This design was run with a modified .lib file in place of the original IHP SG13G2 PDK's. Gate delays, capacitances and power were changed (see the excerpt below), so these are not the results of the original IHP SG13G2. The PDK's .lef, .gds and wire RC files are unchanged.

===== config.mk =====
export PLATFORM = ihp-sg13g2
export DESIGN_NAME = wd_fail_responder
export DESIGN_NICKNAME = d
export VERILOG_FILES = /design/src/rtl/wd_fail_responder.sv
export SDC_FILE = /design/constraint.sdc
export NUM_CORES = 1
export LEC_CHECK = 0
export ABC_AREA = 0
export BUFFER_PORTS_ARGS = -buffer_cell sg13g2_buf_2
export CAP_MARGIN = 20
export CELL_PAD_IN_SITES_DETAIL_PLACEMENT = 1
export CELL_PAD_IN_SITES_GLOBAL_PLACEMENT = 1
export CORE_UTILIZATION = 49
export DETAILED_ROUTE_END_ITERATION = 8
export LIB_FILES = /design/modified/sg13g2_stdcell_typ_1p20V_25C.lib
export PLACE_DENSITY_LB_ADDON = 0.15
export SYNTH_ARGS = -nofsm -noshare
export SYNTH_HDL_FRONTEND = slang
export SYNTH_SLANG_ARGS = --single-unit

===== constraint.sdc =====
create_clock -name CLK -period 1.6 [get_ports CLK]
set_clock_uncertainty 0.1 [all_clocks]
set_input_delay 0.16 -clock CLK [delete_from_list [all_inputs] [get_ports CLK]]
set_output_delay 0.16 -clock CLK [all_outputs]
set_load 0.02 [all_outputs]

===== src/rtl/wd_fail_responder.sv =====
`default_nettype none
// ============================================================================
// Module      : wd_fail_responder
// Description : Consumes watchdog fail-detector verdicts (WDFAIL / FLSTAT),
//               synchronises them, evaluates once per SWSTAT period, tracks
//               consecutive and total failures, escalates NORMAL -> WARN ->
//               SAFE, and after operator ACK issues a timed SYSRST pulse.
//               Optional macro FLT_HISTORY_EN adds HIST[7:0], a 4-deep
//               history of counted fault codes.
// Revision    : 1.0 - initial release
// ============================================================================
module wd_fail_responder #(
  parameter int SYNC_STAGES = 2,
  parameter int WARN_LIMIT  = 2,
  parameter int SAFE_LIMIT  = 4,
  parameter int RST_PULSE   = 16,
  parameter int CNT_W       = 8
) (
  input  logic             CLK,
  input  logic             RST,
  input  logic             SWSTAT,
  input  logic             WDFAIL,
  input  logic [1:0]       FLSTAT,
  input  logic             ACK,
  output logic             WARN,
  output logic             SAFEST,
  output logic             SYSRST,
  output logic [CNT_W-1:0] FAULTCNT,
  output logic [1:0]       LASTFL
`ifdef FLT_HISTORY_EN
  ,
  output logic [7:0]       HIST
`endif
);

  localparam int CONSEC_W = $clog2(SAFE_LIMIT + 1);
  localparam int PULSE_W  = $clog2(RST_PULSE + 1);

  localparam logic [CONSEC_W-1:0] WARN_LIM   = CONSEC_W'(WARN_LIMIT);
  localparam logic [CONSEC_W-1:0] SAFE_LIM   = CONSEC_W'(SAFE_LIMIT);
  localparam logic [PULSE_W-1:0]  PULSE_LAST = PULSE_W'(RST_PULSE - 1);

  localparam logic [1:0] FL_OVERRIDE  = 2'b01;
  localparam logic [1:0] FL_NOSERVICE = 2'b11;

  typedef enum logic [1:0] {
    S_NORMAL = 2'd0,
    S_WARN   = 2'd1,
    S_SAFE   = 2'd2,
    S_RESET  = 2'd3
  } state_t;

  state_t state, state_n;

  logic [SYNC_STAGES-1:0]      swstat_sync;
  logic [SYNC_STAGES-1:0]      wdfail_sync;
  logic [SYNC_STAGES-1:0][1:0] flstat_sync;
  logic                        swstat_prev;

  logic [CONSEC_W-1:0] consec, consec_n;
  logic [PULSE_W-1:0]  pulse_cnt, pulse_cnt_n;
  logic [CNT_W-1:0]    faultcnt_n;
  logic [1:0]          lastfl_n;
`ifdef FLT_HISTORY_EN
  logic [7:0]          hist_n;
`endif

  logic       strobe;
  logic       fail_s;
  logic [1:0] code_s;

  assign strobe = swstat_sync[SYNC_STAGES-1] & ~swstat_prev;
  assign fail_s = wdfail_sync[SYNC_STAGES-1];
  assign code_s = flstat_sync[SYNC_STAGES-1];

  // Multi-flop synchronisers for the asynchronous detector inputs, plus the
  // delayed SWSTAT copy used for rising-edge detection.
  always_ff @(posedge CLK or posedge RST) begin
    if (RST) begin
      swstat_sync <= '0;
      wdfail_sync <= '0;
      flstat_sync <= '0;
      swstat_prev <= 1'b0;
    end else begin
      swstat_sync <= {swstat_sync[SYNC_STAGES-2:0], SWSTAT};
      wdfail_sync <= {wdfail_sync[SYNC_STAGES-2:0], WDFAIL};
      flstat_sync <= {flstat_sync[SYNC_STAGES-2:0], FLSTAT};
      swstat_prev <= swstat_sync[SYNC_STAGES-1];
    end
  end

  // State register; every output is a flop loaded from the next-state decode.
  always_ff @(posedge CLK or posedge RST) begin
    if (RST) begin
      state     <= S_NORMAL;
      consec    <= '0;
      pulse_cnt <= '0;
      FAULTCNT  <= '0;
      LASTFL    <= 2'b00;
      WARN      <= 1'b0;
      SAFEST    <= 1'b0;
      SYSRST    <= 1'b0;
`ifdef FLT_HISTORY_EN
      HIST      <= 8'h00;
`endif
    end else begin
      state     <= state_n;
      consec    <= consec_n;
      pulse_cnt <= pulse_cnt_n;
      FAULTCNT  <= faultcnt_n;
      LASTFL    <= lastfl_n;
      WARN      <= (state_n == S_WARN);
      SAFEST    <= (state_n == S_SAFE) || (state_n == S_RESET);
      SYSRST    <= (state_n == S_RESET);
`ifdef FLT_HISTORY_EN
      HIST      <= hist_n;
`endif
    end
  end

  // Evaluation datapath and escalation FSM; ACK outranks a same-cycle strobe.
  always_comb begin
    state_n     = state;
    consec_n    = consec;
    pulse_cnt_n = pulse_cnt;
    faultcnt_n  = FAULTCNT;
    lastfl_n    = LASTFL;
`ifdef FLT_HISTORY_EN
    hist_n      = HIST;
`endif
    case (state)
      S_NORMAL, S_WARN: begin
        if (ACK) begin
          consec_n = '0;
          state_n  = S_NORMAL;
        end else if (strobe) begin
          if (!fail_s) begin
            consec_n = '0;
            state_n  = S_NORMAL;
          end else begin
            if (FAULTCNT != '1) faultcnt_n = FAULTCNT + CNT_W'(1);
            lastfl_n = code_s;
`ifdef FLT_HISTORY_EN
            hist_n   = {HIST[5:0], code_s};
`endif
            if (code_s != FL_OVERRIDE && consec != SAFE_LIM)
              consec_n = consec + CONSEC_W'(1);
            if (code_s == FL_NOSERVICE)
              state_n = S_SAFE;
            else if (state == S_WARN && consec_n >= SAFE_LIM)
              state_n = S_SAFE;
            else if (state == S_NORMAL && consec_n >= WARN_LIM)
              state_n = S_WARN;
          end
        end
      end
      S_SAFE: begin
        if (ACK) begin
          state_n     = S_RESET;
          pulse_cnt_n = '0;
        end
      end
      S_RESET: begin
        if (pulse_cnt == PULSE_LAST) begin
          state_n     = S_NORMAL;
          consec_n    = '0;
          pulse_cnt_n = '0;
        end else begin
          pulse_cnt_n = pulse_cnt + PULSE_W'(1);
        end
      end
      default: state_n = S_NORMAL;
    endcase
  end

endmodule
`default_nettype wire


===== ihp-sg13g2_excerpts/config.mk =====
# Some lines of ihp-sg13g2/config.mk
# The design's config.mk overrides what is set with ?=.
export DONT_USE_CELLS += \
sg13g2_lgcp_1 \
sg13g2_sighold \
sg13g2_slgcp_1 \
sg13g2_dfrbp_2
export IO_PLACER_V ?= Metal2
export IO_PLACER_H ?= Metal3
export MIN_ROUTING_LAYER    ?= Metal2
export MAX_ROUTING_LAYER    ?= Metal5

===== ihp-sg13g2_excerpts/tech.lef =====
# Some lines of ihp-sg13g2/lef/sg13g2_tech.lef
LAYER Metal2
  TYPE ROUTING ;
  DIRECTION VERTICAL ;
  PITCH 0.48 ;
  WIDTH 0.20 ;
END Metal2
LAYER Metal3
  TYPE ROUTING ;
  DIRECTION HORIZONTAL ;
  PITCH 0.42 ;
  WIDTH 0.20 ;
END Metal3
LAYER Metal4
  TYPE ROUTING ;
  DIRECTION VERTICAL ;
  PITCH 0.48 ;
  WIDTH 0.20 ;
END Metal4
LAYER Metal5
  TYPE ROUTING ;
  DIRECTION HORIZONTAL ;
  PITCH 0.42 ;
  WIDTH 0.20 ;
END Metal5
# Some lines of ihp-sg13g2/lef/sg13g2_stdcell.lef
SITE CoreSite
  CLASS CORE ;
  SIZE 0.48 BY 3.78 ;
END CoreSite

===== ihp-sg13g2_excerpts/setRC.tcl =====
# Some lines of ihp-sg13g2/setRC.tcl
# kohm/um and pF/um, for estimates until the routed wires are extracted.
set_layer_rc -layer Metal2 -resistance 2.53519E-03 -capacitance 1.69121E-04
set_layer_rc -layer Metal3 -resistance 1.54329E-03 -capacitance 1.82832E-04
set_layer_rc -layer Metal4 -resistance 6.31424E-04 -capacitance 1.66454E-04
set_layer_rc -layer Metal5 -resistance 6.84051E-04 -capacitance 8.57431E-05
set_wire_rc -signal -resistance 2.07259E-03 -capacitance 1.73072E-04
set_wire_rc -clock -resistance 2.48603E-03 -capacitance 1.44812E-04

===== ihp-sg13g2_excerpts/modified/cells.lib =====
/* Modified .lib (not the original IHP SG13G2 values) */
/* Excerpt of the modified library that the flow read. It holds, for a selection of cell families,
   the type with the most instances after synthesis (run 1). Some cells of the worst setup path
   after synthesis (run 1) are included. Delay tables are given for some arcs of that path, cut to
   the rows and columns near its slews and loads. Of an arc's conditions, only those that set its
   delay on the path are kept. The other tables are samples, cut to their first index points.
   Everything else is left out. */
/* /design/modified/sg13g2_stdcell_typ_1p20V_25C.lib (modified) */
library (sg13g2_stdcell_typ_1p20V_25C) {
  delay_model : table_lookup;
  capacitive_load_unit (1,pf);
  leakage_power_unit : "1pW";
  time_unit : "1ns";
  voltage_unit : "1V";
  input_threshold_pct_fall : 50;
  input_threshold_pct_rise : 50;
  nom_voltage : 1.2;
  output_threshold_pct_fall : 50;
  output_threshold_pct_rise : 50;
  slew_lower_threshold_pct_fall : 20;
  slew_lower_threshold_pct_rise : 20;
  slew_upper_threshold_pct_fall : 80;
  slew_upper_threshold_pct_rise : 80;
  power_lut_template (POWER_7x7ds1) {
    variable_1 : input_transition_time;
    variable_2 : total_output_net_capacitance;
  }
  lu_table_template (TIMING_DELAY_7x7ds1) {
    variable_1 : input_net_transition;
    variable_2 : total_output_net_capacitance;
  }
  power_lut_template (passive_POWER_7x1ds1) {
    variable_1 : input_transition_time;
  }
  cell (sg13g2_a22oi_1) {
    area : 10.8486;
    cell_leakage_power : 187.468;
    pin (Y) {
      direction : "output";
      function : "!((A1*A2)+(B1*B2))";
      timing () {
        related_pin : "A1";
        timing_sense : negative_unate;
        timing_type : combinational;
        cell_rise (TIMING_DELAY_7x7ds1) {
          index_1 ("0.0186, 0.0966, 0.174");
          index_2 ("0.001, 0.0234");
          values ( \
            "0.0427195, 0.146585", \
            "0.0648021, 0.172896", \
            "0.0779339, 0.194797" \
          );
        }
      }
    }
    pin (A1) {
      direction : "input";
      capacitance : 0.00273118;
      rise_capacitance : 0.0027109;
      fall_capacitance : 0.00275145;
    }
    pin (A2) {
      direction : "input";
      capacitance : 0.00272421;
      rise_capacitance : 0.00276941;
      fall_capacitance : 0.00267901;
    }
    pin (B1) {
      direction : "input";
      capacitance : 0.00267333;
      rise_capacitance : 0.00279404;
      fall_capacitance : 0.00255262;
    }
    pin (B2) {
      direction : "input";
      capacitance : 0.00265354;
      rise_capacitance : 0.00270934;
      fall_capacitance : 0.00259776;
    }
  }
  cell (sg13g2_and2_1) {
    area : 9.072;
    cell_leakage_power : 162.38;
    pin (X) {
      direction : "output";
      function : "(A*B)";
      timing () {
        related_pin : "A";
        timing_sense : positive_unate;
        timing_type : combinational;
        cell_rise (TIMING_DELAY_7x7ds1) {
          index_1 ("0.0186, 0.0966, 0.174");
          index_2 ("0.001, 0.0234, 0.039");
          values ( \
            "0.0377896, 0.0769967, 0.101907", \
            "0.0561377, 0.0958996, 0.120767", \
            "0.0681783, 0.108411, 0.133407" \
          );
        }
      }
    }
    pin (A) {
      direction : "input";
      capacitance : 0.00167809;
      rise_capacitance : 0.00167928;
      fall_capacitance : 0.00167689;
    }
    pin (B) {
      direction : "input";
      capacitance : 0.00167384;
      rise_capacitance : 0.00170907;
      fall_capacitance : 0.00163861;
    }
  }
  cell (sg13g2_buf_4) {
    area : 14.5152;
    cell_leakage_power : 333.98;
    pin (X) {
      direction : "output";
      function : "A";
      timing () {
        related_pin : "A";
        timing_sense : positive_unate;
        timing_type : combinational;
        cell_fall (TIMING_DELAY_7x7ds1) {
          index_1 ("0.0186, 0.0966");
          index_2 ("0.001, 0.0936");
          values ( \
            "0.0599468, 0.12158", \
            "0.0958513, 0.158453" \
          );
        }
      }
    }
    pin (A) {
      direction : "input";
      capacitance : 0.00366513;
      rise_capacitance : 0.00382061;
      fall_capacitance : 0.00350966;
    }
  }
  cell (sg13g2_dfrbpq_1) {
    area : 48.9888;
    cell_leakage_power : 474.78;
    pin (Q) {
      direction : "output";
      function : "IQ";
      timing () {
        related_pin : "CLK";
        timing_sense : non_unate;
        timing_type : rising_edge;
        cell_fall (TIMING_DELAY_7x7ds1) {
          index_1 ("0.0186, 0.0966");
          index_2 ("0.001, 0.0234, 0.039");
          values ( \
            "0.145028, 0.196571, 0.229107", \
            "0.18038, 0.232042, 0.264707" \
          );
        }
      }
    }
    pin (CLK) {
      direction : "input";
      capacitance : 0.00199417;
      rise_capacitance : 0.00213793;
      fall_capacitance : 0.00182645;
      internal_power () {
        rise_power (passive_POWER_7x1ds1) {
          index_1 ("0.0186, 0.0966");
          values ( \
            "0.00651761, 0.00628969" \
          );
        }
      }
    }
    pin (D) {
      direction : "input";
      capacitance : 0.00102213;
      rise_capacitance : 0.00101486;
      fall_capacitance : 0.0010294;
    }
    pin (RESET_B) {
      direction : "input";
      capacitance : 0.0036624;
      rise_capacitance : 0.00366954;
      fall_capacitance : 0.00365643;
    }
    ff (IQ,IQN) {
      clear : "RESET_B'";
      clocked_on : "CLK";
      next_state : "D";
    }
  }
  cell (sg13g2_inv_1) {
    area : 5.4432;
    cell_leakage_power : 74.9738;
    pin (Y) {
      direction : "output";
      function : "!(A)";
      timing () {
        related_pin : "A";
        timing_sense : negative_unate;
        timing_type : combinational;
        cell_rise (TIMING_DELAY_7x7ds1) {
          index_1 ("0.0186, 0.0966");
          index_2 ("0.001, 0.0234, 0.039");
          values ( \
            "0.0205647, 0.0848969, 0.128137", \
            "0.0398334, 0.127379, 0.172342" \
          );
        }
      }
    }
    pin (A) {
      direction : "input";
      capacitance : 0.00220794;
      rise_capacitance : 0.00224778;
      fall_capacitance : 0.0021681;
    }
  }
  cell (sg13g2_mux2_1) {
    area : 18.144;
    cell_leakage_power : 216.778;
    pin (X) {
      direction : "output";
      function : "(!S*A0)+(S*A1)";
      timing () {
        related_pin : "A0";
        timing_sense : positive_unate;
        timing_type : combinational;
        cell_rise (TIMING_DELAY_7x7ds1) {
          index_1 ("0.0186, 0.0966, 0.174");
          index_2 ("0.001, 0.0234");
          values ( \
            "0.0451022, 0.0854183", \
            "0.0653764, 0.105882", \
            "0.0791729, 0.120189" \
          );
        }
      }
      internal_power () {
        related_pin : "S";
        rise_power (POWER_7x7ds1) {
          index_1 ("0.0186, 0.0966, 0.174");
          index_2 ("0.001, 0.0234, 0.039");
          values ( \
            "0.00689835, 0.0071876, 0.0072085", \
            "0.00682893, 0.00710351, 0.0071479", \
            "0.00680521, 0.00702599, 0.00707281" \
          );
        }
      }
    }
    pin (A0) {
      direction : "input";
      capacitance : 0.00183516;
      rise_capacitance : 0.00186319;
      fall_capacitance : 0.00180713;
    }
    pin (A1) {
      direction : "input";
      capacitance : 0.00190384;
      rise_capacitance : 0.00193175;
      fall_capacitance : 0.00187593;
    }
    pin (S) {
      direction : "input";
      capacitance : 0.0033332;
      rise_capacitance : 0.00336375;
      fall_capacitance : 0.00330266;
    }
  }
  cell (sg13g2_nand2_1) {
    area : 7.2576;
    cell_leakage_power : 108.869;
    pin (Y) {
      direction : "output";
      function : "!(A*B)";
      internal_power () {
        related_pin : "B";
        rise_power (POWER_7x7ds1) {
          index_1 ("0.0186, 0.0966, 0.174");
          index_2 ("0.001, 0.0234");
          values ( \
            "0.00184142, 0.0019807", \
            "0.00169741, 0.0018522", \
            "0.00180724, 0.00179398" \
          );
        }
      }
    }
    pin (A) {
      direction : "input";
      capacitance : 0.00193357;
      rise_capacitance : 0.00196152;
      fall_capacitance : 0.00190563;
    }
    pin (B) {
      direction : "input";
      capacitance : 0.00199534;
      rise_capacitance : 0.00207434;
      fall_capacitance : 0.00191633;
    }
  }
  cell (sg13g2_nand3_1) {
    area : 9.072;
    pin (Y) {
      direction : "output";
      function : "!(A*B*C)";
      timing () {
        related_pin : "C";
        timing_sense : negative_unate;
        timing_type : combinational;
        cell_fall (TIMING_DELAY_7x7ds1) {
          index_1 ("0.0186, 0.0966, 0.174");
          index_2 ("0.001, 0.0234");
          values ( \
            "0.0577226, 0.194438", \
            "0.0837218, 0.226001", \
            "0.100888, 0.252685" \
          );
        }
      }
    }
    pin (A) {
      direction : "input";
      capacitance : 0.00192945;
      rise_capacitance : 0.00195355;
      fall_capacitance : 0.00190535;
    }
    pin (B) {
      direction : "input";
      capacitance : 0.00201636;
      rise_capacitance : 0.00208699;
      fall_capacitance : 0.00194573;
    }
    pin (C) {
      direction : "input";
      capacitance : 0.00199604;
      rise_capacitance : 0.00207717;
      fall_capacitance : 0.00191492;
    }
  }
  cell (sg13g2_nor2_1) {
    area : 7.2576;
    pin (Y) {
      direction : "output";
      function : "!(A+B)";
      timing () {
        related_pin : "A";
        timing_sense : negative_unate;
        timing_type : combinational;
        cell_rise (TIMING_DELAY_7x7ds1) {
          index_1 ("0.0186, 0.0966, 0.174");
          index_2 ("0.001, 0.0234");
          values ( \
            "0.0255882, 0.105479", \
            "0.0400225, 0.124464", \
            "0.0478655, 0.14103" \
          );
        }
      }
    }
    pin (A) {
      direction : "input";
      capacitance : 0.00218929;
      rise_capacitance : 0.00216877;
      fall_capacitance : 0.00220981;
    }
    pin (B) {
      direction : "input";
      capacitance : 0.00210172;
      rise_capacitance : 0.00215479;
      fall_capacitance : 0.00204864;
    }
  }
  cell (sg13g2_nor2b_1) {
    area : 9.072;
    cell_leakage_power : 155.007;
    pin (Y) {
      direction : "output";
      function : "!(A+!B_N)";
    }
    pin (A) {
      direction : "input";
      capacitance : 0.00210491;
      rise_capacitance : 0.00215811;
      fall_capacitance : 0.0020517;
    }
    pin (B_N) {
      direction : "input";
      capacitance : 0.00163147;
      rise_capacitance : 0.00165321;
      fall_capacitance : 0.00160973;
    }
  }
  cell (sg13g2_nor4_1) {
    area : 10.8864;
    pin (Y) {
      direction : "output";
      function : "!(A+B+C+D)";
      timing () {
        related_pin : "A";
        timing_sense : negative_unate;
        timing_type : combinational;
        cell_rise (TIMING_DELAY_7x7ds1) {
          index_1 ("0.0186, 0.0966");
          index_2 ("0.001, 0.0234");
          values ( \
            "0.0706807, 0.233387", \
            "0.0861082, 0.249291" \
          );
        }
      }
    }
    pin (A) {
      direction : "input";
      capacitance : 0.00215046;
      rise_capacitance : 0.00212573;
      fall_capacitance : 0.00217518;
    }
    pin (B) {
      direction : "input";
      capacitance : 0.00216216;
      rise_capacitance : 0.00215559;
      fall_capacitance : 0.00216873;
    }
    pin (C) {
      direction : "input";
      capacitance : 0.00214008;
      rise_capacitance : 0.00215004;
      fall_capacitance : 0.00213011;
    }
    pin (D) {
      direction : "input";
      capacitance : 0.00203946;
      rise_capacitance : 0.00210561;
      fall_capacitance : 0.00197333;
    }
  }
  cell (sg13g2_o21ai_1) {
    area : 9.072;
    cell_leakage_power : 201.358;
    pin (Y) {
      direction : "output";
      function : "!((A1+A2)*B1)";
      timing () {
        related_pin : "A1";
        timing_sense : negative_unate;
        timing_type : combinational;
        cell_rise (TIMING_DELAY_7x7ds1) {
          index_1 ("0.0186, 0.0966");
          index_2 ("0.001, 0.0234, 0.039");
          values ( \
            "0.0441154, 0.147594, 0.218449", \
            "0.0629299, 0.168981, 0.240024" \
          );
        }
      }
    }
    pin (A1) {
      direction : "input";
      capacitance : 0.00337155;
      rise_capacitance : 0.00346418;
      fall_capacitance : 0.00327892;
    }
    pin (A2) {
      direction : "input";
      capacitance : 0.0033406;
      rise_capacitance : 0.00352754;
      fall_capacitance : 0.00315366;
    }
    pin (B1) {
      direction : "input";
      capacitance : 0.00320963;
      rise_capacitance : 0.00329962;
      fall_capacitance : 0.00311964;
    }
  }
  cell (sg13g2_or3_1) {
    area : 12.7008;
    cell_leakage_power : 102.415;
    pin (X) {
      direction : "output";
      function : "(A+B+C)";
      timing () {
        related_pin : "A";
        timing_sense : positive_unate;
        timing_type : combinational;
        cell_rise (TIMING_DELAY_7x7ds1) {
          index_1 ("0.0186, 0.0966, 0.174");
          index_2 ("0.001, 0.0234");
          values ( \
            "0.0413161, 0.0846061", \
            "0.0674829, 0.111025", \
            "0.085273, 0.129514" \
          );
        }
      }
    }
    pin (A) {
      direction : "input";
      capacitance : 0.00179002;
      rise_capacitance : 0.00179732;
      fall_capacitance : 0.00178273;
    }
    pin (B) {
      direction : "input";
      capacitance : 0.00174406;
      rise_capacitance : 0.00176942;
      fall_capacitance : 0.00171871;
    }
    pin (C) {
      direction : "input";
      capacitance : 0.00165813;
      rise_capacitance : 0.00172458;
      fall_capacitance : 0.00159168;
    }
  }
  cell (sg13g2_xnor2_1) {
    area : 14.5152;
    cell_leakage_power : 149.971;
    pin (Y) {
      direction : "output";
      function : "!(A^B)";
      timing () {
        related_pin : "B";
        timing_sense : positive_unate;
        timing_type : combinational;
        when : "A";
        cell_rise (TIMING_DELAY_7x7ds1) {
          index_1 ("0.0186, 0.0966");
          index_2 ("0.001, 0.0234");
          values ( \
            "0.0564997, 0.111964", \
            "0.0832747, 0.139989" \
          );
        }
      }
    }
    pin (A) {
      direction : "input";
      capacitance : 0.00393525;
      rise_capacitance : 0.00395849;
      fall_capacitance : 0.00391202;
    }
    pin (B) {
      direction : "input";
      capacitance : 0.00356182;
      rise_capacitance : 0.00357673;
      fall_capacitance : 0.00354691;
    }
  }
}

# results with the modified .lib
# Word level (Yosys, flattened, before mapping)
# Index checks and enable logic that the tools add are counted.
[totals] regBits=32 in_bits=7 output_inout_bits=13 elab_cells=69
[op_classes] n_addsub=3 magnitude_cmp=2 n_eq_ne=14 muxes=22 n_bitwise=3 reduce_logical=12
[op_table] cell="two-way mux 3 bit" count=9
[op_table] cell="two-way mux 2 bit" count=8
[op_table] cell="equality test 2 bit, second input constant" count=5
[op_table] cell="two-way mux 5 bit" count=2
[op_table] cell="case mux 5 bit (2 select lines)" count=1
[op_table] cell="adder 8 x 1 -> 8 bit, second input constant" count=1
[op_table] cell="!= test 8 bit, second input constant" count=1
[op_table] cell="!= test 3 bit, second input constant" count=2
[op_table] cell="case mux 2 bit (3 select lines)" count=1
[op_table] cell="case mux 3 bit (2 select lines)" count=1
[op_table] cell="adder 5 x 1 -> 5 bit, second input constant" count=1
[op_table] cell="equality test 5 x 4 -> 1 bit, second input constant" count=1
[op_table] cell="AND reduction 5 bit" count=1
[op_table] cell="equality test 2 x 1 -> 1 bit, second input constant" count=2
[op_table] cell="!= test 2 bit, second input constant" count=2
[op_table] cell="AND reduction 4 bit" count=1
[op_table] cell="nonzero test 2 bit" count=2
[op_table] cell="adder 3 x 1 -> 3 bit, second input constant" count=1
[op_table] cell=">= comparator 3 x 2 -> 1 bit, second input constant" count=1
[op_table] cell=">= comparator 3 bit, second input constant" count=1
[op_table] cell="logical AND 1 bit" count=3
[op_table] cell="AND reduction 3 bit" count=1
[op_table] cell="logical NOT 2 bit" count=1
[op_table] cell="!= test 2 x 1 -> 1 bit, second input constant" count=1
[op_table] cell="other kinds (5)" count=6

# Logic depth before layout (Yosys ltp)
# Gate-level depths: netlist (run 1).
[depth] word_depth=18 ltp_mapped=5 mapped_depth_nobuf=4

# Worst setup path after synthesis (run 1)
# OpenSTA, ideal clock, no wires.
[synth_timing] path_type="register to register" startpoint="register state[1]" endpoint="register FAULTCNT[5]" setup_time_ns=0.115 arrival_ns=0.617 required_time_ns=1.385 slack_ns=0.768 stages_incl_launch_ff=6 n_path_buf=1 synth_period_minus_slack_ns=0.832 path_cell_list="dfrbpq_1 > nor2_1 > nand3_1 > buf_4 > nor4_1 > xnor2_1"
[synth_via] elab_chain_cells=3 elab_cells_between_ends=4 cone_classes="1 x eq/ne; 3 x reduce/logical"
[synth_rtl] item="from (decl)" line_no="53" rtl="state_t state, state_n;"
[synth_rtl] item="from (signal assigned)" line_no="107" rtl="state <= state_n;"
[synth_rtl] item="equality test 2 x 1 -> 1 bit or logical NOT 2 bit (tied branches)" line_no="131" rtl="case (state)"
[synth_rtl] item="OR reduction 2 bit (*)" line_no="131"
[synth_rtl] item="AND reduction 5 bit (no line) (*)"
[synth_rtl] item="to (signal assigned)" line_no="110" rtl="FAULTCNT <= faultcnt_n;"
[synth_rtl] item="to (decl)" line_no="28" rtl="output logic [CNT_W-1:0] FAULTCNT,"
# Every way passes the cells marked *; elsewhere a longest branch is shown, timed or not.
# A chain may end at the register's enable or synchronous reset.

# Worst setup path in the final report (run 1)
[layout_timing] startpoint="register state[1]" endpoint="register FAULTCNT[7]"
# Same word-level chain as after synthesis.

# Cells and area after synthesis (run 1), for the excerpt's cell types
[synth_cells_by_type] cell="dfrbpq_1" count=31 area_um2=1518.7
[synth_cells_by_type] cell="inv_1" count=14 area_um2=76.2
[synth_cells_by_type] cell="nand2_1" count=12 area_um2=87.1
[synth_cells_by_type] cell="a22oi_1" count=8 area_um2=86.8
[synth_cells_by_type] cell="nor2b_1" count=7 area_um2=63.5
[synth_cells_by_type] cell="o21ai_1" count=7 area_um2=63.5
[synth_cells_by_type] cell="mux2_1" count=6 area_um2=108.9
[synth_cells_by_type] cell="nor2_1" count=5 area_um2=36.3
[synth_cells_by_type] cell="nand3_1" count=4 area_um2=36.3
[synth_cells_by_type] cell="xnor2_1" count=3 area_um2=43.5
[synth_cells_by_type] cell="and2_1" count=3 area_um2=27.2
[synth_cells_by_type] cell="buf_4" count=2 area_um2=29.0
[synth_cells_by_type] cell="nor4_1" count=2 area_um2=21.8
[synth_cells_by_type] cell="or3_1" count=1 area_um2=12.7
[synth_cells_by_type] cell="types not in the excerpt (14)" count=34 area_um2=382.8
[synth_cells_by_type] cell="all cells" count=139 area_um2=2594.3

# Slew, load and delay along the worst setup path after synthesis (run 1)
# OpenSTA, ideal clock, no wires.
[synth_launch] path_type="register to register" launch_clock_arrival_ns=0.0000
[synth_path_arcs] cell="dfrbpq_1" arc="CLK->Q" edges="rise->fall" input_slew_ns=0.0000 load_cap_pF=0.0262 cell_delay_ns=0.1940
[synth_path_arcs] cell="nor2_1" arc="A->Y" edges="fall->rise" input_slew_ns=0.0819 load_cap_pF=0.0054 cell_delay_ns=0.0538
[synth_path_arcs] cell="nand3_1" arc="C->Y" edges="rise->fall" input_slew_ns=0.0421 load_cap_pF=0.0057 cell_delay_ns=0.0944
[synth_path_arcs] cell="buf_4" arc="A->X" edges="fall->fall" input_slew_ns=0.0736 load_cap_pF=0.0287 cell_delay_ns=0.1039
[synth_path_arcs] cell="nor4_1" arc="A->Y" edges="fall->rise" input_slew_ns=0.0366 load_cap_pF=0.0036 cell_delay_ns=0.0930
[synth_path_arcs] cell="xnor2_1" arc="B->Y" edges="rise->rise" input_slew_ns=0.0793 load_cap_pF=0.0010 cell_delay_ns=0.0774
[synth_capture] arrival_ns=0.6165 required_time_ns=1.3848 slack_ns=0.7683

# results with the modified .lib
==> results of run 1 <==
## cells in the final DEF (no fill, tap or decap)
master / instances
a21o_1: 3
a21oi_1: 8
a221oi_1: 1
a22oi_1: 8
and2_1: 3
and3_1: 1
buf_1: 7
buf_2: 19
buf_4: 9
dfrbpq_1: 31
dlygate4sd3_1: 4
inv_1: 15
mux2_1: 6
nand2_1: 12
nand2b_1: 3
nand3_1: 4
nand3b_1: 1
nand4_1: 4
nor2_1: 5
nor2b_1: 7
nor2b_2: 1
nor3_1: 3
nor4_1: 2
nor4_2: 2
o21ai_1: 7
or2_1: 1
or3_1: 1
xnor2_1: 3
xor2_1: 3
## per-layer routing
layer	GRT usage	up-vias	wire, um
Metal1	-	575	-
Metal2	0.175	509	2800
Metal3	0.0898	13	1860
Metal4	0.00127	0	53
Metal5	0	-	0
## critical path: stages, from the launching register on
cell and delay (ns):
dfrbpq_1 0.20, nor2_1 0.08, nand3_1 0.19, buf_1 0.17
nor4_1 0.17, a21o_1 0.12
## cells by family after synthesis
| family | Yosys count | share of synthesized area |
|---|---|---|
| buf+inv | 19 | 0.0504 |
| simple gates | 50 | 0.183 |
| compound gates | 27 | 0.106 |
| flops | 31 | 0.585 |
| xor+xnor | 6 | 0.0336 |
| mux | 6 | 0.0420 |
## cell type report
cell class              instances  area share
clock inverters                 1     0.00184
repair buffers                 30      0.0973
multi-input cells              89       0.319
inverters                      14      0.0257
flip-flops and latches         31       0.512
clock buffers                   9      0.0441
## final timing paths
path,from,to,slack (ns),cells after the start
worst max-delay path,state[1]$_DFF_PP0_,FAULTCNT[7]$_DFFE_PP0P_,0.46,5
worst min-delay path,wdfail_sync[0]$_DFF_PP0_,wdfail_sync[1]$_DFF_PP0_,0.08,0
worst max register to register,state[1]$_DFF_PP0_,FAULTCNT[7]$_DFFE_PP0P_,0.46,5
worst min register to register,wdfail_sync[0]$_DFF_PP0_,wdfail_sync[1]$_DFF_PP0_,0.08,0
max in group asynchronous,RST,SYSRST$_DFF_PP0_,1.01,3
min in group asynchronous,RST,state[1]$_DFF_PP0_,0.14,2
## power by group
group | switching (mW) | internal [mW]
Sequential | 0.0832 | 0.742
Combinational | 0.232 | 0.151
Clock | 0.154 | 0.167
## through the flow
step | util | power, mW
floorplan | - | 1.06
global placement | 0.560 | 1.18
detailed placement | 0.560 | 1.21
CTS | 0.601 | 1.54
global route | 0.601 | 1.64
finish | 0.601 | 1.53
==> summary.md, run 1 <==
| Metric | Value |
|---|---|
| Run status | finished, final reports clean |
| Minimum clock period | ~1.1 ns |
| CTS tree | done |
| Max transition margin | 0.916 |
| Worst setup path class | reg -> reg |
| MaxCap Viol Count | 0 |
| TritonCTS Buffers | 9 |
| P per Cell Area | just over 500 mW/mm^2 |
| P_leak | 110 nW |
| Synthesized flop and latch total | 31 |
| Max FFs per register | 8 |
| I/O Buffers | 19 |
| Max Fclk | about 870 MHz |
| FF/Latch Area | around 0.0015 mm^2 |
| Post-Syn Nets | approximately 150 |
| Top-count cell post-synth | dfrbpq_1 |
| CP arrival | between 1 and 1.5 ns |
| Seq/Total Area, Yosys | 0.585 |
| Critical Path Fanout Max | 7 |
| Rows | 18 |
| Max-fanout violation count | 0 |
| Post-route clock period utilization | 0.715 |
| Fin nets | ~180 |
| Effective utilization at floorplan | 0.526 |
| Final setup fails | 0 |
| Iteration count of the initial detailed-routing pass | 4 |
| Critical Path End Type | register |
| Hold Path Class | reg -> reg |
| Area of the mapped netlist | 0.00259 mm^2 |
| Vias in the first global route | 1186 |
| CP startpoint kind | register |
| Drc violations | 0 |
| Latest clock arrival within the worst-skew pair | about 0.21 ns |
| DR iter-0 viols | slightly above 60 |
| Yosys cell types | 28 |
| Die X | between 100 and 150 um |
| Number of I/O pins | 20 |
| Post-cts resize count | 0 |
| ANT nets after route | 0 |
| Final Hold Viols | 0 |
| Initial antenna violation count | 0 |
| Core area | a little under 0.005 mm^2 |
| Synth Warn # | 1 |
| Root Buffer | buf_4 |
| Pin count of the biggest net entering global routing | 9 |
| Slew Viols, Final | 0 |
| Fillers | around 320 |
| Post-synth top area share | 0.585 |
| Top cells by area, synth | dfrbpq_1 (59%), mux2_1 (4.2%), nand2_1 (3.4%), a22oi_1 (3.3%), inv_1 (2.9%) |
| Post-DP Area | roughly 0.0028 mm^2 |
| Vias per inst | roughly 6.3 |
| DR vias | between 1000 and 1500 |
| Area of the multi-input gates | 945 um^2 |
| Required @ worst endpoint | roughly 1.6 ns |
| Cells after Synth | roughly 140 |
| Final TNS setup | 0 ns |
| H-tree level count | 3 |
| Global-route wire length before repair | ~7700 um |
| Overflow after GRT | 0 |
| Dominant cell type by area after synthesis | dfrbpq_1 |
| Syn Area/Cell | between 15 and 20 um^2 |
| RSZ-0062 raised after global routing | no |
| Tapcell count | 0 |
| Slew @ Worst Pin | between 0.2 and 0.25 ns |
| ANT cells | 0 |
| TritonCTS Sinks | 31 |
| CTS Hold Bufs | 4 |
| Share of cells above drive strength 1 | 0.178 |
| Routability cong. | just over 0.5 |
| Max clock buf depth | 2 |
| DP HPWL | ~3500 um |
| IR drop worst, VDD | between 5 and 6 mV |
| WHS | roughly 0.081 ns |
| Clk pin slew, worst setup/hold paths | ~0.030 ns |
| Synth cell count leaders | dfrbpq_1 (31), inv_1 (14), nand2_1 (12) |
| Placement Setup Slack | around 0.45 ns |
| Routed WL | approximately 4700 um |
| Wire per inst | approximately 27 um |
| Finished Layout Cells | about 170 |
| Global Route Usage Sum | 0.0639 |
| Largest regs | FAULTCNT x8, pulse_cnt x5, consec x3 |
| Final instance area | about 0.0030 mm^2 |
| Chip height | approximately 110 um |
| Setup repair bufs after CTS | 0 |
| Area growth syn-to-layout | 14.3% |
| Die Area | around 0.012 mm^2 |
| Final worst-path setup slack | about 0.46 ns |
| Top reg by flops | FAULTCNT |
| Placed cell count | 160 |
| Ys flop type | dfrbpq_1 |
Power figures use the tool's default switching activity.
==> run 2, diff against run 1 <==
--- a/config.mk
+++ b/config.mk
@@ -5,12 +5,12 @@
 export SDC_FILE = /design/constraint.sdc
 export NUM_CORES = 1
 export LEC_CHECK = 0
-export ABC_AREA = 0
+export ABC_AREA = 1
 export BUFFER_PORTS_ARGS = -buffer_cell sg13g2_buf_2
 export CAP_MARGIN = 20
 export CELL_PAD_IN_SITES_DETAIL_PLACEMENT = 1
 export CELL_PAD_IN_SITES_GLOBAL_PLACEMENT = 1
-export CORE_UTILIZATION = 49
+export CORE_UTILIZATION = 44
 export DETAILED_ROUTE_END_ITERATION = 8
 export LIB_FILES = /design/modified/sg13g2_stdcell_typ_1p20V_25C.lib
 export PLACE_DENSITY_LB_ADDON = 0.15
==> constraint.sdc (replaced) <==
create_clock -name CLK -period 1.2 [get_ports CLK]
set_clock_uncertainty 0.1 [all_clocks]
set_input_delay 0.12 -clock CLK [delete_from_list [all_inputs] [get_ports CLK]]
set_output_delay 0.12 -clock CLK [all_outputs]
set_load 0.02 [all_outputs]
# results with the modified .lib
==> run 2 against run 1 <==
Sequential power increased by 37%. Final cell count increased by 13%. Critical endpoint is now FAULTCNT[1]$_DFFE_PP0P_. Power increased by 42%. Via count decreased by 2.4%. Die area increased by 6.5%. Sequential share of layout area decreased by 0.16 points.
==> summary.md, run 2 <==
| Metric | Value |
|---|---|
| DR iter-0 viols | 31 (was 61) |
| Wire per inst | 20.8 um (was 27.1 um) |
| Global-route wire length before repair | 6920 um (was 7730 um) |
| TritonCTS Buffers | 9 (unchanged) |
| ANT cells | 0 (unchanged) |
| Post-synth top area share | 0.594 (was 0.585) |
| GR peak layer | Metal2 (unchanged) |
| Syn Area/Cell | 16.1 um^2 (was 18.7 um^2) |
| Post-DP Area | 0.00276 mm^2 (about the same) |
| P per Cell Area | 731 mW/mm^2 (was 516 mW/mm^2) |
| Critical Path Fanout Max | 8 (was 7) |
| Run status | finished, final reports clean (unchanged) |
| Synth cell count leaders | nor2_1 (38), dfrbpq_1 (31), inv_1 (28) (was dfrbpq_1 (31), inv_1 (14), nand2_1 (12)) |
| Die X | 111 um (was 108 um) |
| Pin count of the biggest net entering global routing | 9 (unchanged) |
| Final TNS setup | 0 ns (unchanged) |
| Dominant cell type by area after synthesis | dfrbpq_1 (unchanged) |
| Worst setup path class | in -> reg (was reg -> reg) |
| MaxCap Viol Count | 0 (unchanged) |
| CP arrival | 0.99 ns (was 1.14 ns) |
| DP HPWL | 3160 um (was 3480 um) |
| Drc violations | 0 (unchanged) |
| Global Route Usage Sum | 0.0516 (was 0.0639) |
| Number of I/O pins | 20 (unchanged) |
| Top-count cell post-synth | nor2_1 (was dfrbpq_1) |
| TritonCTS Sinks | 31 (unchanged) |
| Cells after Synth | 159 (was 139) |
| Switching Share | 0.325 (was 0.307) |
| Fin nets | 205 (was 182) |
| Minimum clock period | 0.994 ns |
| Share of cells above drive strength 1 | 0.198 (was 0.178) |
| CP delay by family, top | buffers and inverters (was simple AND/OR/NAND/NOR gates) |
| Clock group share of total power | 0.197 (was 0.210) |
| WP buf/inv | 5 (was 1) |
| Critical Path Max Stage Delay | 0.34 ns (was 0.20 ns) |
| Post-route clock period utilization | 0.829 |
| Final Hold Viols | 0 (unchanged) |
| IR drop worst, VDD | 2.31 mV (was 5.00 mV) |
| Overflow after GRT | 0 (unchanged) |
| Routed WL | 4100 um (was 4710 um) |
| Max FFs per register | 8 (unchanged) |
| Area of the mapped netlist | 0.00255 mm^2 (was 0.00259 mm^2) |
| I/O Buffers | 19 (unchanged) |
| Logic pwr share | 0.282 (was 0.250) |
| Root Buffer | buf_4 (unchanged) |
| Slew @ Worst Pin | 0.171 ns (was 0.211 ns) |
| Routability cong. | 0.491 (was 0.509) |
| Hold Path Class | reg -> reg (unchanged) |
| Metal2 Resource Use GR | 0.137 (was 0.175) |
| Chip height | 111 um (was 108 um) |
| Ys flop type | dfrbpq_1 (unchanged) |
| Die Area | 0.0124 mm^2 (was 0.0116 mm^2) |
| Final setup fails | 0 (unchanged) |
| RSZ-0062 raised after global routing | no (unchanged) |
| Grt Metal4 use | 0 (was 0.00127) |
| CTS tree | done (unchanged) |
| Final core utilization | 0.546 (was 0.601) |
| Metal3 Track Usage GR | 0.0769 (was 0.0898) |
| Max transition margin | 0.932 (was 0.916) |
| Commonest non-fill, non-tap cell in the layout | nor2_1 (was dfrbpq_1) |
| Effective utilization at floorplan | 0.469 (was 0.526) |
| Initial antenna violation count | 0 (unchanged) |
| Vias in the first global route | 1168 (was 1186) |
| Iteration count of the initial detailed-routing pass | 3 (was 4) |
| Max-fanout violation count | 0 (unchanged) |
| Core area | 0.00545 mm^2 (was 0.00493 mm^2) |
| DR vias | 1071 (was 1097) |
| Synthesized flop and latch total | 31 (unchanged) |
| Top reg by flops | FAULTCNT (unchanged) |
| Fillers | 372 (was 315) |
| Vias per inst | 5.44 (was 6.30) |
| ANT nets after route | 0 (unchanged) |
| WHS | 0.0749 ns (was 0.0810 ns) |
| Area growth syn-to-layout | 16.4% (was 14.3%) |
| Tapcell count | 0 (unchanged) |
| Critical Path End Type | register (unchanged) |
| H-tree level count | 3 (unchanged) |
| Rows | 19 (was 18) |
| Most frequent cells in the layout | nor2_1 (38), dfrbpq_1 (31), inv_1 (29) (was dfrbpq_1 (31), buf_2 (19), inv_1 (15)) |
| Top cells by area, synth | dfrbpq_1 (59%), nor2_1 (11%), inv_1 (6.0%), a21oi_1 (5.0%), nor3_1 (4.3%) (was dfrbpq_1 (59%), mux2_1 (4.2%), nand2_1 (3.4%), a22oi_1 (3.3%), inv_1 (2.9%)) |
| Largest regs | FAULTCNT x8, pulse_cnt x5, consec x3 (unchanged) |
| Max Fclk | just over 1000 MHz |
| Synth Warn # | 1 (unchanged) |
| Final instance area | 0.00297 mm^2 (was 0.00296 mm^2) |
| Required @ worst endpoint | 1.20 ns (was 1.59 ns) |
| CP startpoint kind | input pin (was register) |
| Yosys cell types | 18 (was 28) |
| Clk pin slew, worst setup/hold paths | 0.03 ns (about the same) |
| Worst-path cell chain | dlygate4sd3_1, buf_2, inv_1, nand3_1, nor2_2, inv_2, nor2_2, nor2b_1, nor2_1, inv_2 (was nor2_1, nand3_1, buf_1, nor4_1, a21o_1) |
| Internal power | 1.47 mW (was 1.06 mW) |
| Slew Viols, Final | 0 (unchanged) |
| Post-Syn Nets | 166 (was 146) |
| Crit-path slowest cell | dlygate4sd3_1 (was dfrbpq_1) |
| Seq/Total Area, Yosys | 0.594 (was 0.585) |
| Latest clock arrival within the worst-skew pair | 0.20 ns (was 0.21 ns) |
| Setup repair bufs after CTS | 0 (unchanged) |
| Register share of total power | 0.521 (was 0.540) |
| Max clock buf depth | 2 (unchanged) |
| Sw power | 0.706 mW (was 0.469 mW) |
| P_leak | 132 nW (was 110 nW) |
==> run 2: timing repair <==
action	CTS	global route
hold buffers	5	0
gates resized for setup	0	0
endpoints found under the hold margin	5	0
==> run 2: power by group through the flow <==
stage | sequential (mW) | combinational, mW | clock (mW)
6_report | 1.13 | 0.612 | 0.429
5_1_grt | 1.16 | 0.710 | 0.494
4_1_cts | 1.14 | 0.629 | 0.446
3_5_place_dp | 1.15 | 0.614 | 0
3_3_place_gp | 1.13 | 0.604 | 0
2_1_floorplan | 1.20 | 0.309 | 0
==> run 2: cell type report <==
class                   instances  area (um^2)  share of cell area
flip-flops and latches         31         1520               0.511
multi-input cells              94          840               0.282
repair buffers                 28          283              0.0952
inverters                      34          196              0.0659
clock buffers                   9          131              0.0439
clock inverters                 1         5.44             0.00183
==> run 2: path summary, 6_finish.rpt <==
check,slack [ns],startpoint,depth (start not counted),endpoint
min in group asynchronous,0.13,RST,2,consec[2]$_DFFE_PP0P_
worst min register to register,0.07,flstat_sync[0]$_DFF_PP0_,0,code_s[0]$_DFF_PP0_
max in group asynchronous,0.64,RST,3,consec[1]$_DFFE_PP0P_
worst max register to register,0.29,FAULTCNT[1]$_DFFE_PP0P_,8,FAULTCNT[1]$_DFFE_PP0P_
worst min-delay path,0.07,flstat_sync[0]$_DFF_PP0_,0,code_s[0]$_DFF_PP0_
worst max-delay path,0.21,ACK,10,FAULTCNT[1]$_DFFE_PP0P_
==> run 2: cell families (layout without fill, tap and decap cells) <==
kind of cell	Yosys count	after routing	synth area share
multiplexers	1	1	0.00710
buffers and inverters	34	72	0.0767
flip-flops	31	31	0.594
AO/OA/AOI/OAI	15	15	0.0533
AND/OR/NAND/NOR	72	72	0.234
XOR/XNOR	6	6	0.0341
==> run 2: layer usage <==
| layer | wire length, um | vias to the layer above |
|---|---|---|
| Metal1 | - | 594 |
| Metal3 | 1800 | 0 |
| Metal2 | 2300 | 477 |
| Metal5 | 0 | - |
| Metal4 | 0 | 0 |
==> run 2: stage by stage <==
step                      std cells  total power [mW]  setup WS, ns
after detailed placement        182              1.76         0.287
after global routing            197              2.37         0.144
after floorplan                 159              1.51         0.341
after CTS                       197              2.21         0.199
final                           197              2.17         0.206
after global placement          182              1.74         0.334
